$ cat src/rtl/legv8_pkg.sv
// ---------------------------------------------------------------------------
// legv8_pkg
// Shared definitions for the LEGv8 immediate encode path: the immediate
// format selector, where each format's field sits in the instruction word,
// and the legal value range of each format.
// ---------------------------------------------------------------------------
package legv8_pkg;

   // Immediate format selector; the encoding matches the in_fmt port.
   typedef enum logic [1:0] {
      FMT_I  = 2'd0,
      FMT_D  = 2'd1,
      FMT_B  = 2'd2,
      FMT_CB = 2'd3
   } imm_fmt_e;

   // Field position (LSB) and width inside the 32-bit instruction word.
   localparam int unsigned FMT_I_LSB  = 10;
   localparam int unsigned FMT_I_W    = 12;
   localparam int unsigned FMT_D_LSB  = 12;
   localparam int unsigned FMT_D_W    = 9;
   localparam int unsigned FMT_B_LSB  = 0;
   localparam int unsigned FMT_B_W    = 26;
   localparam int unsigned FMT_CB_LSB = 5;
   localparam int unsigned FMT_CB_W   = 16;

   // Branch immediates are byte offsets to word-aligned targets; the
   // instruction stores them in words, so the low bits are dropped.
   localparam int unsigned BRANCH_SCALE_BITS = 2;

   // Legal ranges of the immediate value for each format.
   localparam logic [63:0]        FMT_I_MAX  = 64'd4095;
   localparam logic [63:0]        FMT_D_MAX  = 64'd511;
   localparam logic [63:0]        FMT_CB_MAX = 64'd262140;
   localparam logic signed [63:0] FMT_B_MIN  = -64'sd134217728;
   localparam logic signed [63:0] FMT_B_MAX  = 64'sd134217724;

   // Keeps the low 'width' bits of 'bits' and moves them to bit 'lsb'.
   function automatic logic [31:0] placeField(input logic [63:0] bits,
                                              input int unsigned width,
                                              input int unsigned lsb);
      logic [63:0] mask;
      mask = (64'd1 << width) - 64'd1;
      return 32'((bits & mask) << lsb);
   endfunction

endpackage

$ cat src/rtl/imm_field_pack.sv
// ---------------------------------------------------------------------------
// imm_field_pack
// Combinational immediate packer: turns a format and a 64-bit immediate into
// the positioned field bits (ready to be OR-merged into a base instruction)
// and an out-of-range / misalignment flag.
//
// Optional feature macro: INST_IMM_PACKER_RANGE_CHECK_EN
//   defined     -> err_o reports illegal or misaligned immediates
//   not defined -> err_o is tied to 0; fields are silently truncated
//
// Ports:
//   fmt_i    in   immediate format (I, D, B, CB)
//   imm_i    in   64-bit immediate value (byte offset for B/CB)
//   field_o  out  field bits already shifted into their word position
//   err_o    out  immediate did not fit or was misaligned
// ---------------------------------------------------------------------------
module imm_field_pack
   import legv8_pkg::*;
(
   input  imm_fmt_e    fmt_i,
   input  logic [63:0] imm_i,
   output logic [31:0] field_o,
   output logic        err_o
);

   logic [63:0] wordOffset;

   assign wordOffset = imm_i >> BRANCH_SCALE_BITS;

   // Field selection: out-of-range values are truncated to the field width,
   // so the word is always well-formed even when err_o is raised.
   always_comb begin
      field_o = '0;
      case (fmt_i)
         FMT_I:  field_o = placeField(imm_i,      FMT_I_W,  FMT_I_LSB);
         FMT_D:  field_o = placeField(imm_i,      FMT_D_W,  FMT_D_LSB);
         FMT_B:  field_o = placeField(wordOffset, FMT_B_W,  FMT_B_LSB);
         FMT_CB: field_o = placeField(wordOffset, FMT_CB_W, FMT_CB_LSB);
         default: field_o = '0;
      endcase
   end

`ifdef INST_IMM_PACKER_RANGE_CHECK_EN
   logic signed [63:0] immSigned;
   logic               misaligned;

   assign immSigned  = $signed(imm_i);
   assign misaligned = (imm_i[1:0] != 2'b00);

   // Range check: I, D and CB are unsigned offsets, B is a signed
   // PC-relative offset; both branch forms need word alignment.
   always_comb begin
      err_o = 1'b0;
      case (fmt_i)
         FMT_I:  err_o = (imm_i > FMT_I_MAX);
         FMT_D:  err_o = (imm_i > FMT_D_MAX);
         FMT_B:  err_o = misaligned || (immSigned < FMT_B_MIN) || (immSigned > FMT_B_MAX);
         FMT_CB: err_o = misaligned || (imm_i > FMT_CB_MAX);
         default: err_o = 1'b0;
      endcase
   end
`else
   // Without checking, the bits above and below the fields are never looked
   // at; they are gathered here so that is visibly intentional.
   logic unusedImmBits;

   assign unusedImmBits = ^{imm_i[63:28], imm_i[1:0]};
   assign err_o         = 1'b0;
`endif

endmodule

$ cat src/rtl/inst_imm_packer.sv
// ---------------------------------------------------------------------------
// inst_imm_packer
// Two-stage pipelined immediate encoder for the LEGv8 instruction loader.
// Stage 1 captures an accepted input together with its packed field and
// error flag; stage 2 holds the merged instruction word presented on out_*.
// A word-address counter supplies out_addr and advances on every delivered
// word; a saturating counter tallies delivered words flagged as errored.
//
// Optional feature macro: INST_IMM_PACKER_RANGE_CHECK_EN
//   defined     -> range/alignment checks drive out_err and err_cnt
//   not defined -> out_err is always 0 and err_cnt stays 0
//
// Ports:
//   clk        in   clock, rising edge
//   reset      in   synchronous active-high reset
//   start      in   pulse: clears address and error counters
//   in_valid   in   input word present
//   in_ready   out  input accepted this cycle when in_valid is high
//   in_base    in   base instruction (immediate field expected zero)
//   in_fmt     in   0=I, 1=D, 2=B, 3=CB
//   in_imm     in   64-bit immediate
//   out_valid  out  packed word available
//   out_ready  in   consumer takes the word
//   out_word   out  packed instruction word
//   out_addr   out  instruction-memory word address for out_word
//   out_err    out  immediate was out of range or misaligned
//   err_cnt    out  saturating count of errored words delivered
// ---------------------------------------------------------------------------
module inst_imm_packer
   import legv8_pkg::*;
#(
   parameter int ADDR_W   = 8,
   parameter int ERRCNT_W = 8
) (
   input  logic                clk,
   input  logic                reset,
   input  logic                start,
   input  logic                in_valid,
   output logic                in_ready,
   input  logic [31:0]         in_base,
   input  logic [1:0]          in_fmt,
   input  logic [63:0]         in_imm,
   output logic                out_valid,
   input  logic                out_ready,
   output logic [31:0]         out_word,
   output logic [ADDR_W-1:0]   out_addr,
   output logic                out_err,
   output logic [ERRCNT_W-1:0] err_cnt
);

   logic              s1Valid_q, s1Valid_d;
   logic [31:0]       s1Base_q,  s1Base_d;
   logic [31:0]       s1Field_q, s1Field_d;
   logic              s1Err_q,   s1Err_d;
   logic              s2Valid_q, s2Valid_d;
   logic [31:0]       s2Word_q,  s2Word_d;
   logic              s2Err_q,   s2Err_d;
   logic [ADDR_W-1:0] addr_q,    addr_d;

   logic        accept;
   logic        s2Load;
   logic        fire;
   logic [31:0] packField;
   logic        packErr;

   imm_field_pack uFieldPack (
      .fmt_i   (imm_fmt_e'(in_fmt)),
      .imm_i   (in_imm),
      .field_o (packField),
      .err_o   (packErr)
   );

   // Handshakes: stage 2 refills whenever its word leaves (or it is empty),
   // and stage 1 may take a new word in the same cycle it hands one on,
   // which gives one word per cycle when the consumer never stalls.
   assign fire     = s2Valid_q && out_ready;
   assign s2Load   = s1Valid_q && (!s2Valid_q || out_ready);
   assign in_ready = !s1Valid_q || s2Load;
   assign accept   = in_valid && in_ready;

   // Next-state for both pipeline stages and the address counter. start
   // beats a simultaneous fire so a new load always begins at address 0.
   always_comb begin
      s1Valid_d = s1Valid_q;
      s1Base_d  = s1Base_q;
      s1Field_d = s1Field_q;
      s1Err_d   = s1Err_q;
      s2Valid_d = s2Valid_q;
      s2Word_d  = s2Word_q;
      s2Err_d   = s2Err_q;
      addr_d    = addr_q;

      if (accept) begin
         s1Valid_d = 1'b1;
         s1Base_d  = in_base;
         s1Field_d = packField;
         s1Err_d   = packErr;
      end else if (s2Load) begin
         s1Valid_d = 1'b0;
      end

      if (s2Load) begin
         s2Valid_d = 1'b1;
         s2Word_d  = s1Base_q | s1Field_q;
         s2Err_d   = s1Err_q;
      end else if (fire) begin
         s2Valid_d = 1'b0;
      end

      if (start) begin
         addr_d = '0;
      end else if (fire) begin
         addr_d = addr_q + ADDR_W'(1);
      end
   end

   // Pipeline and address registers; reset drops any words in flight.
   always_ff @(posedge clk) begin
      if (reset) begin
         s1Valid_q <= 1'b0;
         s1Base_q  <= '0;
         s1Field_q <= '0;
         s1Err_q   <= 1'b0;
         s2Valid_q <= 1'b0;
         s2Word_q  <= '0;
         s2Err_q   <= 1'b0;
         addr_q    <= '0;
      end else begin
         s1Valid_q <= s1Valid_d;
         s1Base_q  <= s1Base_d;
         s1Field_q <= s1Field_d;
         s1Err_q   <= s1Err_d;
         s2Valid_q <= s2Valid_d;
         s2Word_q  <= s2Word_d;
         s2Err_q   <= s2Err_d;
         addr_q    <= addr_d;
      end
   end

   assign out_valid = s2Valid_q;
   assign out_word  = s2Word_q;
   assign out_err   = s2Err_q;
   assign out_addr  = addr_q;

`ifdef INST_IMM_PACKER_RANGE_CHECK_EN
   logic [ERRCNT_W-1:0] errCnt_q, errCnt_d;

   // Errored-word tally: counts delivered words only, sticks at all-ones,
   // and is cleared by start even when a word is delivered that cycle.
   always_comb begin
      errCnt_d = errCnt_q;
      if (start) begin
         errCnt_d = '0;
      end else if (fire && s2Err_q && (errCnt_q != '1)) begin
         errCnt_d = errCnt_q + ERRCNT_W'(1);
      end
   end

   // Error counter register.
   always_ff @(posedge clk) begin
      if (reset) begin
         errCnt_q <= '0;
      end else begin
         errCnt_q <= errCnt_d;
      end
   end

   assign err_cnt = errCnt_q;
`else
   assign err_cnt = '0;
`endif

endmodule

$ cat config.mk
export PLATFORM = asap7
export DESIGN_NAME = inst_imm_packer
export DESIGN_NICKNAME = d
export VERILOG_FILES = /design/src/rtl/legv8_pkg.sv /design/src/rtl/imm_field_pack.sv /design/src/rtl/inst_imm_packer.sv
export SDC_FILE = /design/constraint.sdc
export NUM_CORES = 1
export LEC_CHECK = 0
export BUFFER_PORTS_ARGS = -buffer_cell BUFx2_ASAP7_75t_R
export CAP_MARGIN = 20
export CORE_ASPECT_RATIO = 1.5
export CORE_UTILIZATION = 38
export CORNER = BC
export CTS_BUF_LIST = BUFx2_ASAP7_75t_R BUFx4_ASAP7_75t_R BUFx8_ASAP7_75t_R
export CTS_CLUSTER_SIZE = 40
export DETAILED_ROUTE_END_ITERATION = 8
export PLACE_DENSITY = 0.6
export SETUP_SLACK_MARGIN = 2.0
export SYNTH_ARGS = -nofsm -noshare
export SYNTH_HDL_FRONTEND = slang
export SYNTH_SLANG_ARGS = --single-unit
$ cat constraint.sdc
# times in ps, capacitances in fF
create_clock -name clk -period 183 [get_ports clk]
set_clock_uncertainty 5 [all_clocks]
set_input_delay 0 -clock clk [delete_from_list [all_inputs] [get_ports clk]]
set_output_delay 0 -clock clk [all_outputs]
set_load 0.5 [all_outputs]
==> results of run 1 <==
flip-flops by register name (all words and copies together), names as in the netlist:
name and cells:
out_addr 8, s1Field_q 26, s1Base_q 32, s1Valid_q 1, out_word 32, out_valid 1
tightest hold or removal path, delay by kind of cell:
kind / cells / cell delay [ps]
AO/OA/AOI/OAI: 3 / 33
buffers and inverters: 3 / 37
per-layer routing:
layer,up-vias,global-route usage (%)
M6,0,0
M4,73,2.67
M7,-,0
M3,276,16.5
M2,2782,15.9
M1,2219,-
M5,0,3.01
layout by cell type (no fill, tap or decap), drive strengths merged, types with 2 or more instances in the layout:
cell and instances:
BUF 327, DFFHQN 100, OA211 68, INV 65, NAND2 44, AND3 41, AOI211 26, AO21 26
AND2 17, NOR2 13, OA21 12, OR3 11, OR2 9, TIELO 9, OAI21 4, AOI21 3
AND5 2
cell families (layout without fill, tap and decap cells):
kind of cell	count (synthesis)	after routing	synth area share, %
XOR/XNOR	1	1	0.245
flip-flops	100	100	44.6
buffers and inverters	103	392	10.6
other	1	9	0.0669
AND/OR/NAND/NOR	139	139	18.8
AO/OA/AOI/OAI	139	139	25.7
stage by stage:
step / std cells / total power [W] / util (%) / setup slack [ps] / cell area [sq um]
after floorplan: 491 / 0.00116 / - / 6.58 / 65.7
after global placement: 690 / 0.00122 / 44.0 / 13.7 / 74.5
after detailed placement: 690 / 0.00123 / 44.0 / 10.9 / 74.5
after CTS: 848 / 0.00172 / 51.0 / 4.99 / 86.4
after global routing: 898 / 0.00179 / 53.2 / 1.95 / 90.2
final: 898 / 0.00174 / 53.2 / 2.75 / 90.2
layout make-up:
cell class                 count  area, sq um
fill                         889         79.3
multi-input combinational    279         29.3
sequential                   100         29.2
timing repair buffer         318         23.8
tap                          118         3.44
inverter                      58         2.54
clock buffer                   9        0.919
clock inverter                 7        0.627
tie                            9        0.394
where the power goes:
part / leakage (nW) / internal (W) / switching (W) / total, W
clock network: 1.16 / 0.000144 / 0.000305 / 0.000449
logic: 35.3 / 0.000222 / 0.000152 / 0.000374
registers: 16.2 / 0.000880 / 0.0000355 / 0.000916
total: 52.6 / 0.00125 / 0.000492 / 0.00174
worst paths after layout:
path                                  from                    endpoint  slack (ps)  cells after the start
setup / recovery    s1Valid_q$_SDFFE_PP0P_   s1Base_q[27]$_SDFFE_PP0P_           3                      6
hold / removal                  in_imm[16]  s1Field_q[19]$_SDFFE_PP0P_         0.6                      6
setup reg to reg    s1Valid_q$_SDFFE_PP0P_   s1Base_q[27]$_SDFFE_PP0P_           3                      6
hold reg to reg   out_word[6]$_SDFFE_PP0P_    out_word[6]$_SDFFE_PP0P_          36                      1
what timing repair did:
action | CTS | global route
endpoints found under the setup margin | 0 | 10
endpoints found under the hold margin | 94 | 41
hold buffers | 142 | 50
gates resized for setup | 0 | 2
==> results by group, run 1 <==
Run status
  – Status: complete, no violations

STA
  – Setup tns final: 0 ps
  – Period utilization: 98.5%
  – Achievable clock frequency: 5550 MHz
  – Slew at the pin closest to its max-slew limit: 93.5 ps
  – Max-slew violation count: 0
  – Endpoints failing hold: 0
  – Slew headroom: 70.8%
  – Minimum hold slack: 0.588 ps
  – Crit path time final: 180 ps
  – RSZ-0062 raised after global routing: true
  – Final setup viols: 0

Clock network
  – Clk Latency, worst-skew pair: 51 ps
  – Number of H-tree levels: 3
  – Clock-pin slew on the worst setup and hold paths: 24 ps
  – Max Buffers Root-to-Sink: 2
  – Clk root buf: BUFx4
  – Post-CTS Setup Bufs: 0
  – Num CTS Buffers: 9
  – CTS tree: done
  – CTS sink cnt: 100

Pwr
  – Leakage Power: 52.6 nW
  – VDD IR-drop max: 7.33 mV
  – P per Cell Area: 19300 mW/mm^2

Logic synthesis
  – Area contributors post-synth: DFFHQNx1, OA211x2, AOI211x1
  – #FFs+latches synth: 100
  – Cells after synthesis: 483
  – Number of distinct library cells after synthesis: 24
  – Syn Std Cell Area: 65.4 sq um
  – Post-synthesis sequential area ratio: 44.6%
  – Top-area cell type share of the netlist area: 44.6%
  – Syn avg cell area: 0.135 sq um
  – Async SR Flop Fraction: 0%
  – Synth area leader: DFFHQNx1
  – Primary FF master, synth: DFFHQNx1
  – Post-synth top cells: DFFHQNx1, OA211x2, INVx1, NAND2x1, AND3x1
  – Top-count cell post-synth: DFFHQNx1
  – Syn. warnings: 1

Worst setup path
  – Worst stage delay on the critical path: 41 ps
  – Crit end category: flop
  – CP required: 230 ps
  – CP Buf/Inv Count: 2
  – Worst path slowest cell: DFFHQNx1
  – Cell Chain, Critical Path: OR3x2 -> NAND2x2 -> BUFx10 -> NAND2x1 -> OA211x2 -> BUFx2
  – Path type of the worst setup path: flop to flop
  – Critical path arrival: 227 ps
  – Family with the most delay on the worst path: simple AND/OR/NAND/NOR gates
  – Nature of the critical path startpoint: flop
  – Crit-path max FO: 36

Detailed routing
  – DR WL M3: 754 microns
  – DR top layer: M5
  – Routed wl M4: 120 microns
  – Vias per cell: 5.96
  – Wl on M2: 549 microns
  – WL/cell: 1.67 microns
  – Vias: 5350
  – Routed wire length: 1.50 mm
  – Pre-antenna DRT Iters: 4
  – Starting DRT DRC Count: 76
  – # DRC: 0
  – Post-route ant nets: 0

Placement
  – I/O Buffers: 108
  – Gpl congestion: 0.519
  – Final HPWL DP: 1.03 mm

Layout
  – Fin nets: 878
  – Layout cell share with drive strength beyond 1: 56.8%
  – Ant diodes: 0
  – Area grow syn2layout: 37.9%

Floorplanning
  – Core Box Area: 169 sq um
  – I/O pin total: 154
  – Starting density of the core: 38.6%
  – Row count: 59
  – Horiz. Die Dim: 12.7 microns
  – Die span in y: 18.1 microns
  – Die ar.: 230 sq um

Global route
  – Vias in the first global route: 5155
  – Largest net degree at the start of global routing: 37
  – Global-route usage over all layers: 7.80%
  – GRT Residual Overflow: 0
  – First-pass GRT wire length: 2.35 mm

Run
  – Maxcap violations: 0

Min path
  – Worst hold path class: primary input to flop
Note: power is estimated with default switching activity, not from simulation.
==> run 2: changes to the inputs <==
Settings changed: PLACE_DENSITY 0.6 to 0.59, SYNTH_HIERARCHICAL set to 1, SYNTH_MINIMUM_KEEP_SIZE set to 0.
==> run 2 against run 1 <==
Sequential cell count grew 8. Combinational power increased by 10%. Utilization grew 0.49 points. Cell area up 8.6%. First-iteration DRC count rose by 18%. Worst setup slack improved by 6.9 ps. Power increased by 10%. Global-route usage shrank 0.18 points. Non-clock buffer count rose by 15. Critical path type unchanged. Critical endpoint is now s1Base_q[10]$_SDFFE_PP0P_. Largest power group unchanged.
==> results by group, run 2 <==
Run status
  – Status: complete, no violations

STA
  – RSZ-0062 raised after global routing: false
  – Achievable clock frequency: 5770 MHz (+4.0%)
  – Crit path time final: 173 ps (-6.89 ps)
  – Max-slew violation count: 0 (unchanged)
  – Period utilization: 94.7% (-3.8 points)
  – Final setup viols: 0 (unchanged)
  – Slew at the pin closest to its max-slew limit: 93.4 ps (-0.0653 ps)
  – Slew headroom: 70.8% (about the same)
  – Setup tns final: 0 ps (unchanged)
  – Endpoints failing hold: 0 (unchanged)

Worst setup path
  – Worst stage delay on the critical path: 42 ps (about the same)
  – CP required: 232 ps (+2 ps)
  – Crit end category: flop
  – Worst path slowest cell: DFFHQNx1
  – Critical path arrival: 222 ps (-5 ps)
  – Path type of the worst setup path: flop to flop
  – Nature of the critical path startpoint: flop
  – Crit-path max FO: 29 (-19%)
  – Cell Chain, Critical Path: OR3x1 -> NAND2x2 -> BUFx10 -> NAND2x1 -> OA211x2 -> BUFx2

Floorplanning
  – Die ar.: 246 sq um (+7.1%)
  – Core Box Area: 182 sq um (+7.6%)
  – Die span in y: 18.7 microns (+3.6%)
  – Starting density of the core: 38.8% (+0.21 points)
  – Row count: 61 (+3.4%)
  – Horiz. Die Dim: 13.1 microns (+3.4%)
  – I/O pin total: 154 (unchanged)

Detailed routing
  – Routed wire length: 1.57 mm (+4.5%)
  – Vias per cell: 5.89 (-1.1%)
  – Post-route ant nets: 0 (unchanged)
  – Starting DRT DRC Count: 90 (+18%)
  – Pre-antenna DRT Iters: 3 (-1)
  – Vias: 5554 (+3.8%)
  – WL/cell: 1.66 microns (-0.45%)
  – # DRC: 0 (unchanged)

Logic synthesis
  – Cells after synthesis: 515 (+6.6%)
  – Synth area leader: DFFHQNx1
  – Syn Std Cell Area: 70.7 sq um (+8.2%)
  – Primary FF master, synth: DFFHQNx1
  – #FFs+latches synth: 108 (+8.0%)
  – Area contributors post-synth: DFFHQNx1, OA211x2, NAND2x1
  – Top-count cell post-synth: DFFHQNx1
  – Number of distinct library cells after synthesis: 25 (+4.2%)
  – Syn avg cell area: 0.137 sq um (+1.5%)
  – Post-synthesis sequential area ratio: 44.5% (-0.075 points)
  – Post-synth top cells: DFFHQNx1, OA211x2, NAND2x1, BUFx2, INVx1
  – Async SR Flop Fraction: 0% (unchanged)
  – Syn. warnings: 33 (+32)
  – Top-area cell type share of the netlist area: 44.5% (-0.075 points)

Layout
  – Commonest non-fill, non-tap cell in the layout: BUFx2
  – Area grow syn2layout: 38.4%
  – Sequential cell area: 31.5 sq um (+8.0%)
  – Ant diodes: 0 (unchanged)
  – Fin nets: 919 (+4.7%)
  – Post-route cell area: 97.9 sq um (+8.6%)
  – Layout cell share with drive strength beyond 1: 57.7% (+0.94 points)
  – Multi-input gate area: 32.0 sq um (+9.2%)
  – Most frequent cells in the layout: BUFx2, DFFHQNx1, OA211x2
  – Fillcell total: 961 (+8.1%)

Min path
  – Worst hold path class: primary input to flop

Pwr
  – Leakage Power: 57.2 nW (+8.8%)
  – VDD IR-drop max: 9.02 mV (+23%)
  – P per Cell Area: 19600 mW/mm^2 (+1.5%)

Clock network
  – CTS tree: done
  – Max Buffers Root-to-Sink: 2 (unchanged)
  – Number of H-tree levels: 3 (unchanged)
  – Clk root buf: BUFx4
  – Num CTS Buffers: 9 (unchanged)
  – Clk Latency, worst-skew pair: 52 ps (about the same)
  – CTS sink cnt: 108 (+8.0%)
  – Clock-pin slew on the worst setup and hold paths: 26 ps (+2 ps)

Placement
  – Cell Area, Placed: 80.9 sq um (+8.5%)
  – I/O Buffers: 109 (+0.93%)
  – Final HPWL DP: 1.07 mm (+3.9%)
  – Gpl congestion: 0.513 (-1.2%)

Run
  – Maxcap violations: 0 (unchanged)

Global route
  – First-pass GRT wire length: 2.49 mm (+6.2%)
  – GRT Residual Overflow: 0 (unchanged)
  – Vias in the first global route: 5503 (+6.8%)
  – Global-route usage over all layers: 7.62% (-0.18 points)
  – Largest net degree at the start of global routing: 55 (+49%)
[run 2: cell types whose count changed after synthesis, sizes merged, moves of 7 or more]
cell    previous run  this run
DFFHQN           100       108
NAND2             44        69
NOR2              13         3
OA211             68        75
BUF               45        56
INV               58        48
[run 2: path summary, 6_finish.rpt]
path	startpoint	to	slack, ps	cells past startpoint
worst max-delay path	s1Valid_q$_SDFFE_PP0P_	s1Base_q[10]$_SDFFE_PP0P_	10	6
worst min-delay path	in_imm[3]	s1Field_q[1]$_SDFFE_PP0P_	2	5
worst max register to register	s1Valid_q$_SDFFE_PP0P_	s1Base_q[10]$_SDFFE_PP0P_	10	6
worst min register to register	out_word[24]$_SDFFE_PP0P_	out_word[24]$_SDFFE_PP0P_	36	1
[run 2: kinds of logic after synthesis]
group                     share of synthesized area (%)
AOI/OAI and AO/OA                                  25.1
other                                             0.124
buffers and inverters                              10.1
and+or+nand+nor                                    19.7
DFF                                                44.5
xor gates and xnor gates                          0.453
[run 2: repair_timing]
action | in CTS | in global routing
hold buffers | 151 | 44
gates resized for setup | 0 | 1
endpoints found under the hold margin | 100 | 32
setup buffers | 0 | 1
setup endpoints to repair | 0 | 3
[run 2: stage by stage]
stage	hold WS, ps	worst slack, ps	instances	power (W)	util (%)
2_1_floorplan	-3.29	9.88	528	0.00127	-
5_1_grt	1.04	3.58	943	0.00197	53.7
3_3_place_gp	14.2	10.3	730	0.00134	44.4
3_5_place_dp	14.4	10.0	730	0.00135	44.4
6_report	1.54	9.64	943	0.00192	53.7
4_1_cts	-15.9	5.88	897	0.00190	51.7
[run 2: report_power, final]
part           switching (W)  internal [W]
clock               0.000348      0.000157
sequential         0.0000430      0.000954
combinational       0.000163      0.000250
[run 2: worst max-delay path: cells and delay by family, from the launching register on]
family                 cells  cell delay, ps
buffers and inverters      2              41
AO/OA/AOI/OAI              1              26
AND/OR/NAND/NOR            3              56
flip-flops                 1              42
[run 2: layout make-up]
type | instances | share of cell area [%]
clock buffers | 9 | 0.938
tie cells | 15 | 0.670
well taps | 122 | 3.63
multi-input cells | 301 | 32.7
flip-flops and latches | 108 | 32.2
clock inverters | 7 | 1.46
repair buffers | 333 | 26.3
inverters | 48 | 2.14
[run 2: metal layers]
layer / wire length, microns / GRT usage (%) / vias to the layer above
M7: 0 / 0 / -
M6: 0 / 0 / 0
M5: 59 / 2.47 / 0
M4: 79 / 1.93 / 69
M3: 834 / 17.1 / 209
M2: 591 / 15.3 / 2940
M1: - / - / 2336
